--- src/rtl/dbus_timer_pkg.sv ---
// Shared types for the dbus_timer peripheral: register offsets, CTRL/STATUS
// bit positions and the CTRL register layout.
`timescale 1ns/1ps
package dbus_timer_pkg;

  typedef enum logic [1:0] {
    TMR_CTRL    = 2'd0,
    TMR_COUNT   = 2'd1,
    TMR_COMPARE = 2'd2,
    TMR_STATUS  = 2'd3
  } timer_reg_t;

  localparam int unsigned CTRL_EN_BIT       = 0;
  localparam int unsigned CTRL_AR_BIT       = 1;
  localparam int unsigned CTRL_IRQ_EN_BIT   = 2;
  localparam int unsigned CTRL_PRESCALE_LSB = 8;
  localparam int unsigned STAT_MATCH_BIT    = 0;
  localparam int unsigned STAT_OVR_BIT      = 1;

  typedef struct packed {
    logic [7:0] prescale;
    logic [4:0] rsvd;
    logic       irq_en;
    logic       auto_reload;
    logic       en;
  } ctrl_t;

  // Reserved CTRL bits are never stored, so they always read back as zero.
  function automatic ctrl_t ctrl_from_word(input logic [15:0] w);
    ctrl_t c;
    c.prescale    = w[CTRL_PRESCALE_LSB +: 8];
    c.rsvd        = 5'd0;
    c.irq_en      = w[CTRL_IRQ_EN_BIT];
    c.auto_reload = w[CTRL_AR_BIT];
    c.en          = w[CTRL_EN_BIT];
    return c;
  endfunction

  function automatic logic [15:0] status_word(input logic match, input logic ovr);
    logic [15:0] s;
    s                 = 16'h0000;
    s[STAT_MATCH_BIT] = match;
    s[STAT_OVR_BIT]   = ovr;
    return s;
  endfunction

endpackage

--- src/rtl/if_dbus.sv ---
// J1 data bus: word address, single-cycle read/write strobes, write and read data.
`timescale 1ns/1ps
interface if_dbus;
  logic [15:0] adr;
  logic        re;
  logic        we;
  logic [15:0] dat_o;
  logic [15:0] dat_i;

  modport master (output adr, output re, output we, output dat_o, input dat_i);
  modport slave  (input adr, input re, input we, input dat_o, output dat_i);
endinterface

--- src/rtl/dbus_timer_prescaler.sv ---
// Prescaler for dbus_timer: one tick every PRESCALE+1 enabled cycles.
`timescale 1ns/1ps
module timer_prescaler (
  input  logic       clk,
  input  logic       reset,
  input  logic       i_en,
  input  logic       i_clr,
  input  logic [7:0] i_prescale,
  output logic       o_tick
);

  logic [7:0] r_pre;
  logic [7:0] w_pre_nxt;
  logic       w_hit;

  assign w_hit  = (r_pre == i_prescale);
  assign o_tick = i_en & w_hit;

  always_comb begin
    w_pre_nxt = r_pre;
    if (i_clr || !i_en || w_hit) begin
      w_pre_nxt = 8'd0;
    end else begin
      w_pre_nxt = r_pre + 8'd1;
    end
  end

  always_ff @(posedge clk or posedge reset) begin
    if (reset) begin
      r_pre <= 8'd0;
    end else begin
      r_pre <= w_pre_nxt;
    end
  end

endmodule

--- src/rtl/dbus_timer.sv ---
// Memory-mapped 16-bit timer/compare responder on the J1 data bus with a
// registered one-cycle read path and a registered level interrupt.
`timescale 1ns/1ps
module dbus_timer
  import dbus_timer_pkg::*;
#(
  parameter logic [15:0] BASE = 16'h4000
) (
  input  logic  clk,
  input  logic  reset,
  if_dbus.slave dbus,
  output logic  irq
);

  ctrl_t       r_ctrl;
  logic [15:0] r_count;
  logic [15:0] r_compare;
  logic        r_match;
  logic        r_ovr;
  logic [15:0] r_dat_i;
  logic        r_irq;

  ctrl_t       w_ctrl_nxt;
  logic [15:0] w_count_nxt;
  logic [15:0] w_compare_nxt;
  logic        w_match_nxt;
  logic        w_ovr_nxt;
  logic [15:0] w_dat_nxt;
  logic [15:0] w_rd_data;

  logic        w_sel;
  timer_reg_t  w_off;
  logic        w_wr_ctrl;
  logic        w_wr_count;
  logic        w_wr_compare;
  logic        w_wr_status;
  logic        w_tick;
  logic        w_cmp_eq;
  logic        w_match_evt;

  assign w_sel        = (dbus.adr[15:2] == BASE[15:2]);
  assign w_off        = timer_reg_t'(dbus.adr[1:0]);
  assign w_wr_ctrl    = dbus.we & w_sel & (w_off == TMR_CTRL);
  assign w_wr_count   = dbus.we & w_sel & (w_off == TMR_COUNT);
  assign w_wr_compare = dbus.we & w_sel & (w_off == TMR_COMPARE);
  assign w_wr_status  = dbus.we & w_sel & (w_off == TMR_STATUS);

  timer_prescaler u_prescaler (
    .clk        (clk),
    .reset      (reset),
    .i_en       (r_ctrl.en),
    .i_clr      (w_wr_ctrl),
    .i_prescale (r_ctrl.prescale),
    .o_tick     (w_tick)
  );

  // A COUNT write in the tick cycle suppresses both the increment and the compare.
  assign w_cmp_eq    = (r_count == r_compare);
  assign w_match_evt = w_tick & ~w_wr_count & w_cmp_eq;

  always_comb begin
    w_ctrl_nxt = r_ctrl;
    if (w_wr_ctrl) begin
      w_ctrl_nxt = ctrl_from_word(dbus.dat_o);
    end else if (w_match_evt && !r_ctrl.auto_reload) begin
      w_ctrl_nxt.en = 1'b0;
    end else begin
      w_ctrl_nxt = r_ctrl;
    end
  end

  always_comb begin
    w_count_nxt = r_count;
    if (w_wr_count) begin
      w_count_nxt = dbus.dat_o;
    end else if (w_tick) begin
      if (w_cmp_eq) begin
        w_count_nxt = r_ctrl.auto_reload ? 16'h0000 : r_count;
      end else begin
        w_count_nxt = r_count + 16'd1;
      end
    end else begin
      w_count_nxt = r_count;
    end
  end

  // Status flags: a new match beats a same-cycle write-1-to-clear.
  always_comb begin
    w_compare_nxt = r_compare;
    w_match_nxt   = r_match;
    w_ovr_nxt     = r_ovr;
    if (w_wr_compare) begin
      w_compare_nxt = dbus.dat_o;
    end else begin
      w_compare_nxt = r_compare;
    end
    if (w_match_evt) begin
      w_match_nxt = 1'b1;
    end else if (w_wr_status && dbus.dat_o[STAT_MATCH_BIT]) begin
      w_match_nxt = 1'b0;
    end else begin
      w_match_nxt = r_match;
    end
    if (w_match_evt && r_match) begin
      w_ovr_nxt = 1'b1;
    end else if (w_wr_status && dbus.dat_o[STAT_OVR_BIT]) begin
      w_ovr_nxt = 1'b0;
    end else begin
      w_ovr_nxt = r_ovr;
    end
  end

  always_comb begin
    w_rd_data = 16'h0000;
    case (w_off)
      TMR_CTRL:    w_rd_data = r_ctrl;
      TMR_COUNT:   w_rd_data = r_count;
      TMR_COMPARE: w_rd_data = r_compare;
      TMR_STATUS:  w_rd_data = status_word(r_match, r_ovr);
      default:     w_rd_data = 16'h0000;
    endcase
    if (dbus.re && w_sel) begin
      w_dat_nxt = w_rd_data;
    end else begin
      w_dat_nxt = 16'h0000;
    end
  end

  always_ff @(posedge clk or posedge reset) begin
    if (reset) begin
      r_ctrl    <= ctrl_t'(16'h0000);
      r_count   <= 16'h0000;
      r_compare <= 16'h0000;
      r_match   <= 1'b0;
      r_ovr     <= 1'b0;
      r_dat_i   <= 16'h0000;
      r_irq     <= 1'b0;
    end else begin
      r_ctrl    <= w_ctrl_nxt;
      r_count   <= w_count_nxt;
      r_compare <= w_compare_nxt;
      r_match   <= w_match_nxt;
      r_ovr     <= w_ovr_nxt;
      r_dat_i   <= w_dat_nxt;
      r_irq     <= r_match & r_ctrl.irq_en;
    end
  end

  assign dbus.dat_i = r_dat_i;
  assign irq        = r_irq;

endmodule

--- src/flat_wrapper.sv ---
// flat-port wrapper written by rule: the top's interface ports become plain ports
module dbus_timer_flat import dbus_timer_pkg::*;
#(
  parameter logic [15:0] BASE = 16'h4000
)
  (clk, reset, irq, dbus_adr, dbus_re, dbus_we, dbus_dat_o, dbus_dat_i);
  if_dbus dbus_i ();
  input  logic clk;
  input  logic reset;
  output logic irq;
  input wire logic [$bits(dbus_i.adr)-1:0] dbus_adr;
  input wire logic [$bits(dbus_i.re)-1:0] dbus_re;
  input wire logic [$bits(dbus_i.we)-1:0] dbus_we;
  input wire logic [$bits(dbus_i.dat_o)-1:0] dbus_dat_o;
  output wire logic [$bits(dbus_i.dat_i)-1:0] dbus_dat_i;
  assign dbus_i.adr = dbus_adr;
  assign dbus_i.re = dbus_re;
  assign dbus_i.we = dbus_we;
  assign dbus_i.dat_o = dbus_dat_o;
  assign dbus_dat_i = dbus_i.dat_i;
  dbus_timer #(.BASE(BASE)) u_core (.clk(clk), .reset(reset), .dbus(dbus_i), .irq(irq));
endmodule
--- config.mk ---
export PLATFORM = ihp-sg13g2
export DESIGN_NAME = dbus_timer_flat
export DESIGN_NICKNAME = d
export VERILOG_FILES = /design/src/rtl/dbus_timer_pkg.sv /design/src/rtl/if_dbus.sv /design/src/rtl/dbus_timer_prescaler.sv /design/src/rtl/dbus_timer.sv /design/src/flat_wrapper.sv
export SDC_FILE = /design/constraint.sdc
export NUM_CORES = 1
export LEC_CHECK = 0
export BUFFER_PORTS_ARGS = -buffer_cell sg13g2_buf_2
export CORE_MARGIN = 20
export CORE_UTILIZATION = 51
export DETAILED_ROUTE_END_ITERATION = 10
export GPL_ROUTABILITY_DRIVEN = 0
export PLACE_DENSITY = 0.85
export RECOVER_POWER = 50
export SLEW_MARGIN = 20
export SYNTH_ARGS = -nofsm -noshare
export SYNTH_HDL_FRONTEND = slang
export SYNTH_SLANG_ARGS = --single-unit
--- constraint.sdc ---
create_clock -name clk -period 2.2 [get_ports clk]
set_clock_uncertainty 0.2 [all_clocks]
set_input_delay 0.44 -clock clk [delete_from_list [all_inputs] [get_ports clk]]
set_output_delay 0.44 -clock clk [all_outputs]
set_load 0.01 [all_outputs]
==> flow_metrics.tcl, run 1 <==
set metrics [dict create \
    status "finished, violations left" \
    violations "max-fanout violations" \
    taps 0 \
    avgSynthCellArea_um2 18.2 \
    slowest_delay_ns 0.23 \
    max-slew-margin-rel_pct 87.0 \
    grt_pass1_wl_mm 20.1 \
    drt-pass1-iter-count 4 \
    netlist_area_um2 6520 \
    cts_num_sinks 70 \
    max_cap_violations 0 \
    cts_htree_levels 4 \
    cts_setup_buffers 0 \
    drv_fanout 1 \
    hold_violations 0 \
    antennaDiodeCount 0 \
    synth-seq-cells 70 \
    postRouteAntennaNets 0 \
    worst_pin_slew_ns 0.325 \
    postLayoutCellArea_um2 7510 \
    cp_common_cell "buf_1" \
    power_density_nw_per_um2 354 \
    postCtsHoldBufs 0 \
    initial_core_util_pct 52.7 \
    cts_buffers 17 \
    worstPathMaxFanout 8 \
    arrival_ns 1.85 \
    globalRouteOverflowTotal 0 \
    synth.top_cell.area_share_pct 52.6 \
    die_y_um 153 \
    synth_common_cells "dfrbpq_1, nand2_1, nor2_1, o21ai_1, xor2_1" \
    final_nets 480 \
    slew_violations 0 \
    nFillCells 627 \
    rsz0062_at_grt "no" \
    netlist_instances 359 \
    via_count 2960 \
    end_kind "flip-flop" \
    dr_wl_metal4_um 669 \
    setup_violations 0 \
    fin_crit_sh_pct 84.1 \
    p_leak_nw 348 \
    synth.distinct_cells 32 \
    multi_input_comb_area_um2 2840 \
    fin_crit_ns 1.85 \
    hpwlAfterDp_mm 9.84 \
    synthToLayoutAreaGrowth_pct 15.3 \
    cp.required_ns 2.20 \
    peakVddDrop_mv 3.05 \
    ys_top_cells_by_area "dfrbpq_1, mux2_1, xor2_1" \
    grt.total_usage_pct 7.63 \
    cpMaxStageDelayCell "dfrbpq_1" \
    drive_above_1_share_pct 16.4 \
    wl_metal3_mm 4.92 \
    crit_chain "xor2_1 > nor4_2 > nand4_1 > buf_1 > buf_1 > nand2_1 > nor3_1 > a21oi_1 > a22oi_1" \
    clock_latency_ns 0.33 \
    routedWlPerCell_um 28.0 \
    drcViolationCount 0 \
    row_count 29 \
    seqCellArea_um2 3430 \
    io_pins 53 \
    placed_area_um2 7080 \
    coreArea_um2 12400 \
    ys_seq_area_share_pct 52.6 \
    vias_per_cell 6.55 \
    yosysMostFrequentCell "dfrbpq_1" \
    fmax_ghz 0.541 \
    io_buffers 52 \
    fin_tns_setup_ns 0 \
    synth_nets 395 \
    path_clk_slew_ns 0.03 \
    dieWidth_um 153 \
    die-area_um2 23400 \
    cp-start-kind "flip-flop" \
    cts_tree "built" \
    routedLengthmetal2_mm 7.04 \
    total_power_mw 2.66 \
    drt-initial-drc-count 201 \
    grt_pass1_vias 2985 \
    synth-warning-count 1 \
    grt_max_degree 17 \
    wl_mm 12.7 \
    root_buffer "buf_4" \
    clockBufferDepth 2 \
    synth_top_area_cell "dfrbpq_1" \
    cts_resized 0 \
    path_class "flip-flop to flip-flop" \
    antenna_found_initial 0 \
    hold_path_class "input pin to flip-flop" \
    ys.flop_type "dfrbpq_1" \
]
## layout by cell type (no fill, tap or decap)
cell,n
buf_2,49
inv_1,29
mux4_1,2
mux2_1,26
nor2b_1,4
or3_1,1
nor3_2,1
buf_8,16
nand2_1,35
or4_1,1
and3_2,1
nor4_2,5
nand3_1,8
inv_2,1
nand3b_1,1
o21ai_1,30
nor3_1,13
buf_1,34
xor2_1,28
nand2b_1,4
or2_1,3
nor4_1,9
a22oi_1,15
and2_1,2
and3_1,1
xnor2_1,10
a21o_1,2
nand4_1,5
dfrbpq_1,70
a21oi_1,12
nor2_1,30
a221oi_1,3
buf_4,1
## worst max-delay path: cells and delay by family, from the launching register on
| kind | cells | cell delay (ns) |
|---|---|---|
| AOI/OAI and AO/OA | 2 | 0.19 |
| xor gates and xnor gates | 1 | 0.15 |
| buffers and inverters | 2 | 0.30 |
| DFF | 1 | 0.23 |
| and+or+nand+nor | 4 | 0.64 |
## power by group
part	total (mW)	internal, mW	switching [mW]
combinational	0.0802	0.0340	0.0462
clock	0.897	0.561	0.336
sequential	1.68	1.68	0.000680
total	2.66	2.27	0.383
## logic make-up (layout without fill, tap and decap cells)
logic type      after synthesis  after routing  synth area share, %
compound gates               62             62                 9.40
xor+xnor                     38             38                 8.46
buf+inv                      37            130                 3.87
flops                        70             70                 52.6
mux                          28             28                 8.41
simple gates                124            124                 17.2
## registers in the layout (all words and copies together) (netlist names)
name	flops
u_core.dbus.dat_i	16
u_core.irq	1
u_core.r_compare	16
u_core.r_count	16
u_core.r_ctrl	11
u_core.r_match	1
u_core.r_ovr	1
u_core.u_prescaler.r_pre	8
## path summary, 6_finish.rpt
kind	from	endpoint	slack [ns]	depth (start not counted)
max in group asynchronous	reset	u_core.r_compare[14]	1.02	4
setup reg to reg	u_core.r_count[2]	u_core.r_count[8]	0.35	9
min in group asynchronous	reset	u_core.r_ctrl[8]	0.23	2
hold / removal	dbus_dat_o[3]	u_core.r_count[3]	0.08	3
hold reg to reg	u_core.r_ovr	u_core.r_ovr	0.11	2
setup / recovery	u_core.r_count[2]	u_core.r_count[8]	0.35	9
## per-layer routing
| layer | part of all wire [%] | GRT usage, % |
|---|---|---|
| Metal2 | 56 | 21.3 |
| Metal3 | 39 | 10.4 |
| Metal4 | 5.3 | 0.136 |
| Metal5 | 0.30 | 0 |
## layout make-up
cell class	instances	share of cell area (%)
flip-flops and latches	70	45.6
clock inverters	10	0.724
repair buffers	83	9.20
inverters	20	1.47
multi-input cells	252	37.7
clock buffers	17	5.22
## metrics by stage
stage          hold WS, ns  std cells  worst slack, ns  utilization, %
5_1_grt             0.0561        452            0.212            60.8
6_report            0.0805        452            0.350            60.8
3_3_place_gp        0.0897        425            0.355            57.3
3_5_place_dp         0.104        425            0.239            57.3
2_1_floorplan       0.0647        359            0.131               -
4_1_cts             0.0639        452            0.366            60.9
Power figures use the tool's default switching activity.
==> inputs of run 2 (changes only) <==
==> constraint.sdc (replaced) <==
create_clock -name clk -period 1.9 [get_ports clk]
set_clock_uncertainty 0.2 [all_clocks]
set_input_delay 0.38 -clock clk [delete_from_list [all_inputs] [get_ports clk]]
set_output_delay 0.38 -clock clk [all_outputs]
set_load 0.01 [all_outputs]
==> run 2 against run 1 <==
Net effect: the flow still finishes with violations (max-fanout violations); design area increased by 1.9%; sequential power increased by 15%; non-clock buffer count increased by 14; largest cell class unchanged; wire length decreased by 1.1%; critical endpoint unchanged; worst hold slack got worse by 0.060 ns; clock power increased by 18%.
==> flow_metrics.tcl, run 2 (synthesized netlist as in run 1, its figures left out) <==
set metrics [dict create \
    postLayoutCellArea_um2 7650 \
    drive_above_1_share_pct 16.5 \
    r2r.worst_path.cells 9 \
    row_count 29 \
    p_leak_nw 339 \
    die_y_um 153 \
    drcViolationCount 0 \
    antennaDiodeCount 0 \
    initial_core_util_pct 52.7 \
    cts_buffers 17 \
    max_cap_violations 0 \
    hpwlAfterDp_mm 9.59 \
    grt_pass1_vias 2963 \
    setup_ws_ns 0.118 \
    hold_path_class "input pin to flip-flop" \
    cp-start-kind "flip-flop" \
    rr_startpoint "u_core.r_count[2]" \
    clockBufferDepth 2 \
    hold_depth 3 \
    crit_chain "xor2_1 > nor4_2 > nand4_1 > buf_2 > buf_1 > nand2_1 > nor3_1 > a21oi_1 > a22oi_1" \
    rr_endpoint "u_core.r_count[8]" \
    coreArea_um2 12400 \
    hp-start "dbus_dat_o[3]" \
    vias_per_cell 6.38 \
    cts_num_sinks 70 \
    io_pins 53 \
    die-area_um2 23400 \
    antenna_found_initial 0 \
    cts_htree_levels 4 \
    clock_latency_ns 0.34 \
    path_clk_slew_ns 0.04 \
    max-slew-margin-rel_pct 87.4 \
    violations "max-fanout violations" \
    postRouteAntennaNets 0 \
    layout_common_cells "dfrbpq_1, buf_2, buf_1, nand2_1" \
    slew_violations 0 \
    slowest_delay_ns 0.24 \
    rsz0062_at_grt "no" \
    drv_fanout 1 \
    status "finished, violations left" \
    drt-pass1-iter-count 4 \
    globalRouteOverflowTotal 0 \
    r2r_slack_ns 0.12 \
    nFillCells 627 \
    taps 0 \
    path_class "flip-flop to flip-flop" \
    routedWlPerCell_um 26.9 \
    end_kind "flip-flop" \
    grt_max_degree 17 \
    cts_tree "built" \
    fin_crit_ns 1.78 \
    via_count 2972 \
    worstPathMaxFanout 7 \
    arrival_ns 1.79 \
    fin_tns_setup_ns 0 \
    fmax_ghz 0.561 \
    grt.total_usage_pct 7.40 \
    setup_violations 0 \
    dieWidth_um 153 \
    cpMaxStageDelayCell "dfrbpq_1" \
    peakVddDrop_mv 7.20 \
    power_density_nw_per_um2 405 \
    drt-initial-drc-count 232 \
    final_nets 494 \
    layout_commonest_cell "dfrbpq_1" \
    hold_violations 0 \
    root_buffer "buf_4" \
    worst_pin_slew_ns 0.316 \
    placed_area_um2 7170 \
    cp.required_ns 1.91 \
    io_buffers 52 \
    wl_mm 12.5 \
    grt_pass1_wl_mm 19.5 \
    synthToLayoutAreaGrowth_pct 17.4 \
    pre_cts_ws_ns 0.0738 \
    fin_crit_sh_pct 93.8 \
    holdPathEnd "u_core.r_count[3]" \
]
==> run 2: cell types whose count changed in the layout (fill, tap and decap cells not counted) <==
cell	change
dlygate4sd3_1	+3
buf_2	+2
buf_1	+8
buf_4	+1
==> run 2: metal layers <==
layer	wire length, um	GRT usage (%)	share of wire [%]	vias to the layer above
Metal5	24	0	0.19	-
Metal4	828	0.721	6.6	3
Metal3	5010	10.4	40	118
Metal2	6670	19.7	53	1342
Metal1	-	-	-	1509
==> run 2: where the power goes <==
| group | internal [mW] | switching (mW) |
|---|---|---|
| clock network | 0.650 | 0.409 |
| logic | 0.0439 | 0.0537 |
| registers | 1.94 | 0.000603 |
| total | 2.64 | 0.463 |
==> run 2: metrics by stage <==
stage	hold slack (ns)	total power, mW	cells	util [%]
3_5_place_dp	0.0906	2.06	436	58.0
5_1_grt	0.00660	3.18	466	61.9
4_1_cts	0.00326	3.11	464	61.7
2_1_floorplan	0.0647	2.01	359	-
3_3_place_gp	0.0833	2.05	436	58.0
6_report	0.0206	3.10	466	61.9
==> run 2: timing repair <==
| item | 4_1_cts | 5_1_grt |
|---|---|---|
| resized for setup | 0 | 1 |
| setup endpoints to repair | 0 | 4 |
| setup buffers | 0 | 0 |
| hold buffers | 1 | 2 |
| hold endpoints to repair | 1 | 2 |
==> run 2: final cells by class <==
cell class	count	area, um2	share of cell area [%]
Sequential cell	70	3430	44.8
Multi-Input combinational cell	252	2840	37.1
Timing Repair Buffer	97	831	10.9
Clock buffer	17	392	5.12
Inverter	20	111	1.45
Clock inverter	10	54.4	0.711
==> run 2: how the worst max path moves through the flow <==
stage                                 start                  to  slack (ns)  cells past startpoint
after floorplan                dbus_adr[15]   u_core.r_ctrl[15]        0.22                      6
after global routing      u_core.r_count[2]    u_core.r_ctrl[0]        0.01                      8
after CTS                 u_core.r_count[2]   u_core.r_count[6]        0.11                      9
after global placement         dbus_adr[10]  u_core.r_count[12]        0.11                      9
after detailed placement       dbus_adr[10]  u_core.r_count[15]        0.07                      9
final                     u_core.r_count[2]   u_core.r_count[8]        0.12                      9
==> run 2: worst max-delay path, delay by kind of cell (launching register included) <==
kind	cells	cell delay, ns
xor gates and xnor gates	1	0.14
DFF	1	0.24
buffers and inverters	2	0.28
and+or+nand+nor	4	0.63
AOI/OAI and AO/OA	2	0.18
==> inputs of run 3 (changes only) <==
--- a/config.mk
+++ b/config.mk
@@ -10,9 +10,9 @@
 export CORE_UTILIZATION = 51
 export DETAILED_ROUTE_END_ITERATION = 10
 export GPL_ROUTABILITY_DRIVEN = 0
+export HOLD_SLACK_MARGIN = 0.1
 export PLACE_DENSITY = 0.85
 export RECOVER_POWER = 50
-export SLEW_MARGIN = 20
 export SYNTH_ARGS = -nofsm -noshare
 export SYNTH_HDL_FRONTEND = slang
 export SYNTH_SLANG_ARGS = --single-unit
==> run 3 against run 2 <==
Net effect: the run still ends with max-fanout violations unresolved; cell count grew 3.2%; first-iteration DRC count shrank 13%; non-clock buffer count grew 15; sequential power is essentially flat; fmax grew 0.17%; sequential share of layout area shrank 1.2 points; sequential cell count is the same; combinational power grew 19%; count of clock-buffer cells in the layout is the same; global-route usage grew 0.21 points; critical path type unchanged; largest cell class unchanged; highest routed layer unchanged.
==> flow_metrics.tcl, run 3 (synthesized netlist as in run 1, its figures left out) <==
set metrics [dict create \
    fin_crit_sh_pct 93.6 \
    peakVddDrop_mv 10.1 \
    max-slew-margin-rel_pct 87.3 \
    drive_above_1_share_pct 12.7 \
    final_nets 509 \
    grtUsagemetal2_pct 20.4 \
    fin_tns_setup_ns 0 \
    seqCellArea_um2 3430 \
    hpwlAfterDp_mm 9.59 \
    coreArea_um2 12400 \
    crit_chain "xor2_1 > nor4_2 > nand4_1 > buf_2 > buf_1 > nand2_1 > nor3_1 > a21oi_1 > a22oi_1" \
    wl_mm 12.9 \
    path_depth 9 \
    die-area_um2 23400 \
    r2r_slack_ns 0.12 \
    status "finished, violations left" \
    rr_endpoint "u_core.r_count[8]" \
    power_density_nw_per_um2 396 \
    nFillCells 605 \
    hold_path_class "flip-flop to flip-flop" \
    crit_buf_inv 2 \
    max_cap_violations 0 \
    drv_fanout 1 \
    cts_num_sinks 70 \
    clock_latency_ns 0.33 \
    hold_violations 0 \
    end_kind "flip-flop" \
    grt_pass1_wl_mm 20.1 \
    cp.required_ns 1.91 \
    arrival_ns 1.79 \
    taps 0 \
    worstPathMaxFanout 7 \
    grt.total_usage_pct 7.61 \
    cts_htree_levels 4 \
    via_count 3022 \
    slew_violations 0 \
    path_clk_slew_ns 0.03 \
    worst_pin_slew_ns 0.318 \
    cp-startpoint "u_core.r_count[2]" \
    grt_pass1_vias 3034 \
    drcViolationCount 0 \
    routedWlPerCell_um 26.7 \
    grt_busiest_layer "Metal2" \
    drt-initial-drc-count 202 \
    total_power_mw 3.12 \
    root_buffer "buf_4" \
    clockBufferDepth 2 \
    antennaDiodeCount 0 \
    cp_top_family "simple AND/OR/NAND/NOR gates" \
    violations "max-fanout violations" \
    path_class "flip-flop to flip-flop" \
    cts_setup_buffers 0 \
    hold_depth 1 \
    p_leak_nw 331 \
    gr-usage-metal3_pct 10.6 \
    slowest_delay_ns 0.24 \
    antenna_found_initial 0 \
    layout_commonest_cell "dfrbpq_1" \
    cts_buffers 17 \
    layout_common_cells "dfrbpq_1, buf_1, nand2_1, buf_2" \
    rr_startpoint "u_core.r_count[2]" \
    io_pins 53 \
    globalRouteOverflowTotal 0 \
    io_buffers 52 \
    cts_tree "built" \
    multi_input_comb_area_um2 2840 \
    dieWidth_um 153 \
    die_y_um 153 \
    row_count 29 \
    gr-usage-metal4_pct 0.838 \
    rsz0062_at_grt "no" \
    setup_violations 0 \
    grt_max_degree 17 \
    r2r.worst_path.cells 9 \
    fmax_ghz 0.562 \
    drt-pass1-iter-count 4 \
    fin_crit_ns 1.78 \
    postRouteAntennaNets 0 \
    cp-start-kind "flip-flop" \
    synthToLayoutAreaGrowth_pct 20.7 \
    vias_per_cell 6.28 \
    endpoint "u_core.r_count[8]" \
    cpMaxStageDelayCell "dfrbpq_1" \
    initial_core_util_pct 52.7 \
]
==> run 3: how the worst min path moves through the flow <==
stage / start / to / slack [ns]
3_3_place_gp: u_core.r_ovr / u_core.r_ovr / 0.08
5_1_grt: u_core.r_ctrl[2] / u_core.irq / 0.11
2_1_floorplan: u_core.r_ctrl[2] / u_core.irq / 0.06
4_1_cts: u_core.r_ctrl[2] / u_core.irq / 0.11
6_report: u_core.r_ctrl[2] / u_core.irq / 0.11
3_5_place_dp: u_core.r_ovr / u_core.r_ovr / 0.09
==> run 3: metal layers <==
| metal | routed length [um] | part of all wire [%] |
|---|---|---|
| Metal5 | 6 | 0.047 |
| Metal4 | 797 | 6.2 |
| Metal2 | 6950 | 54 |
| Metal3 | 5090 | 40 |
==> run 3: timing repair <==
item,4_1_cts,5_1_grt
hold buffers,18,0
resized for setup,0,1
setup endpoints to repair,0,4
endpoints found under the hold margin,46,0
==> run 3: layout make-up <==
type / count / area share [%]
clock buffer: 17 / 4.98
sequential: 70 / 43.6
timing repair buffer: 112 / 13.3
inverter: 20 / 1.41
clock inverter: 10 / 0.692
multi-input combinational: 252 / 36.0
==> run 3: report_power, final <==
group          total (mW)  internal (mW)  switching [mW]
clock                1.06          0.650           0.409
combinational       0.116         0.0590          0.0567
sequential           1.94           1.94        0.000608
==> run 3: stage by stage <==
stage	hold WS, ns	worst slack, ns	area [um2]	instances	util, %
global placement	0.0833	0.106	7170	436	58.0
floorplan	0.0647	0.221	6520	359	-
global route	0.113	0.0126	7870	481	63.6
finish	0.107	0.121	7870	481	63.6
CTS	0.107	0.111	7910	481	63.9
detailed placement	0.0906	0.0738	7170	436	58.0
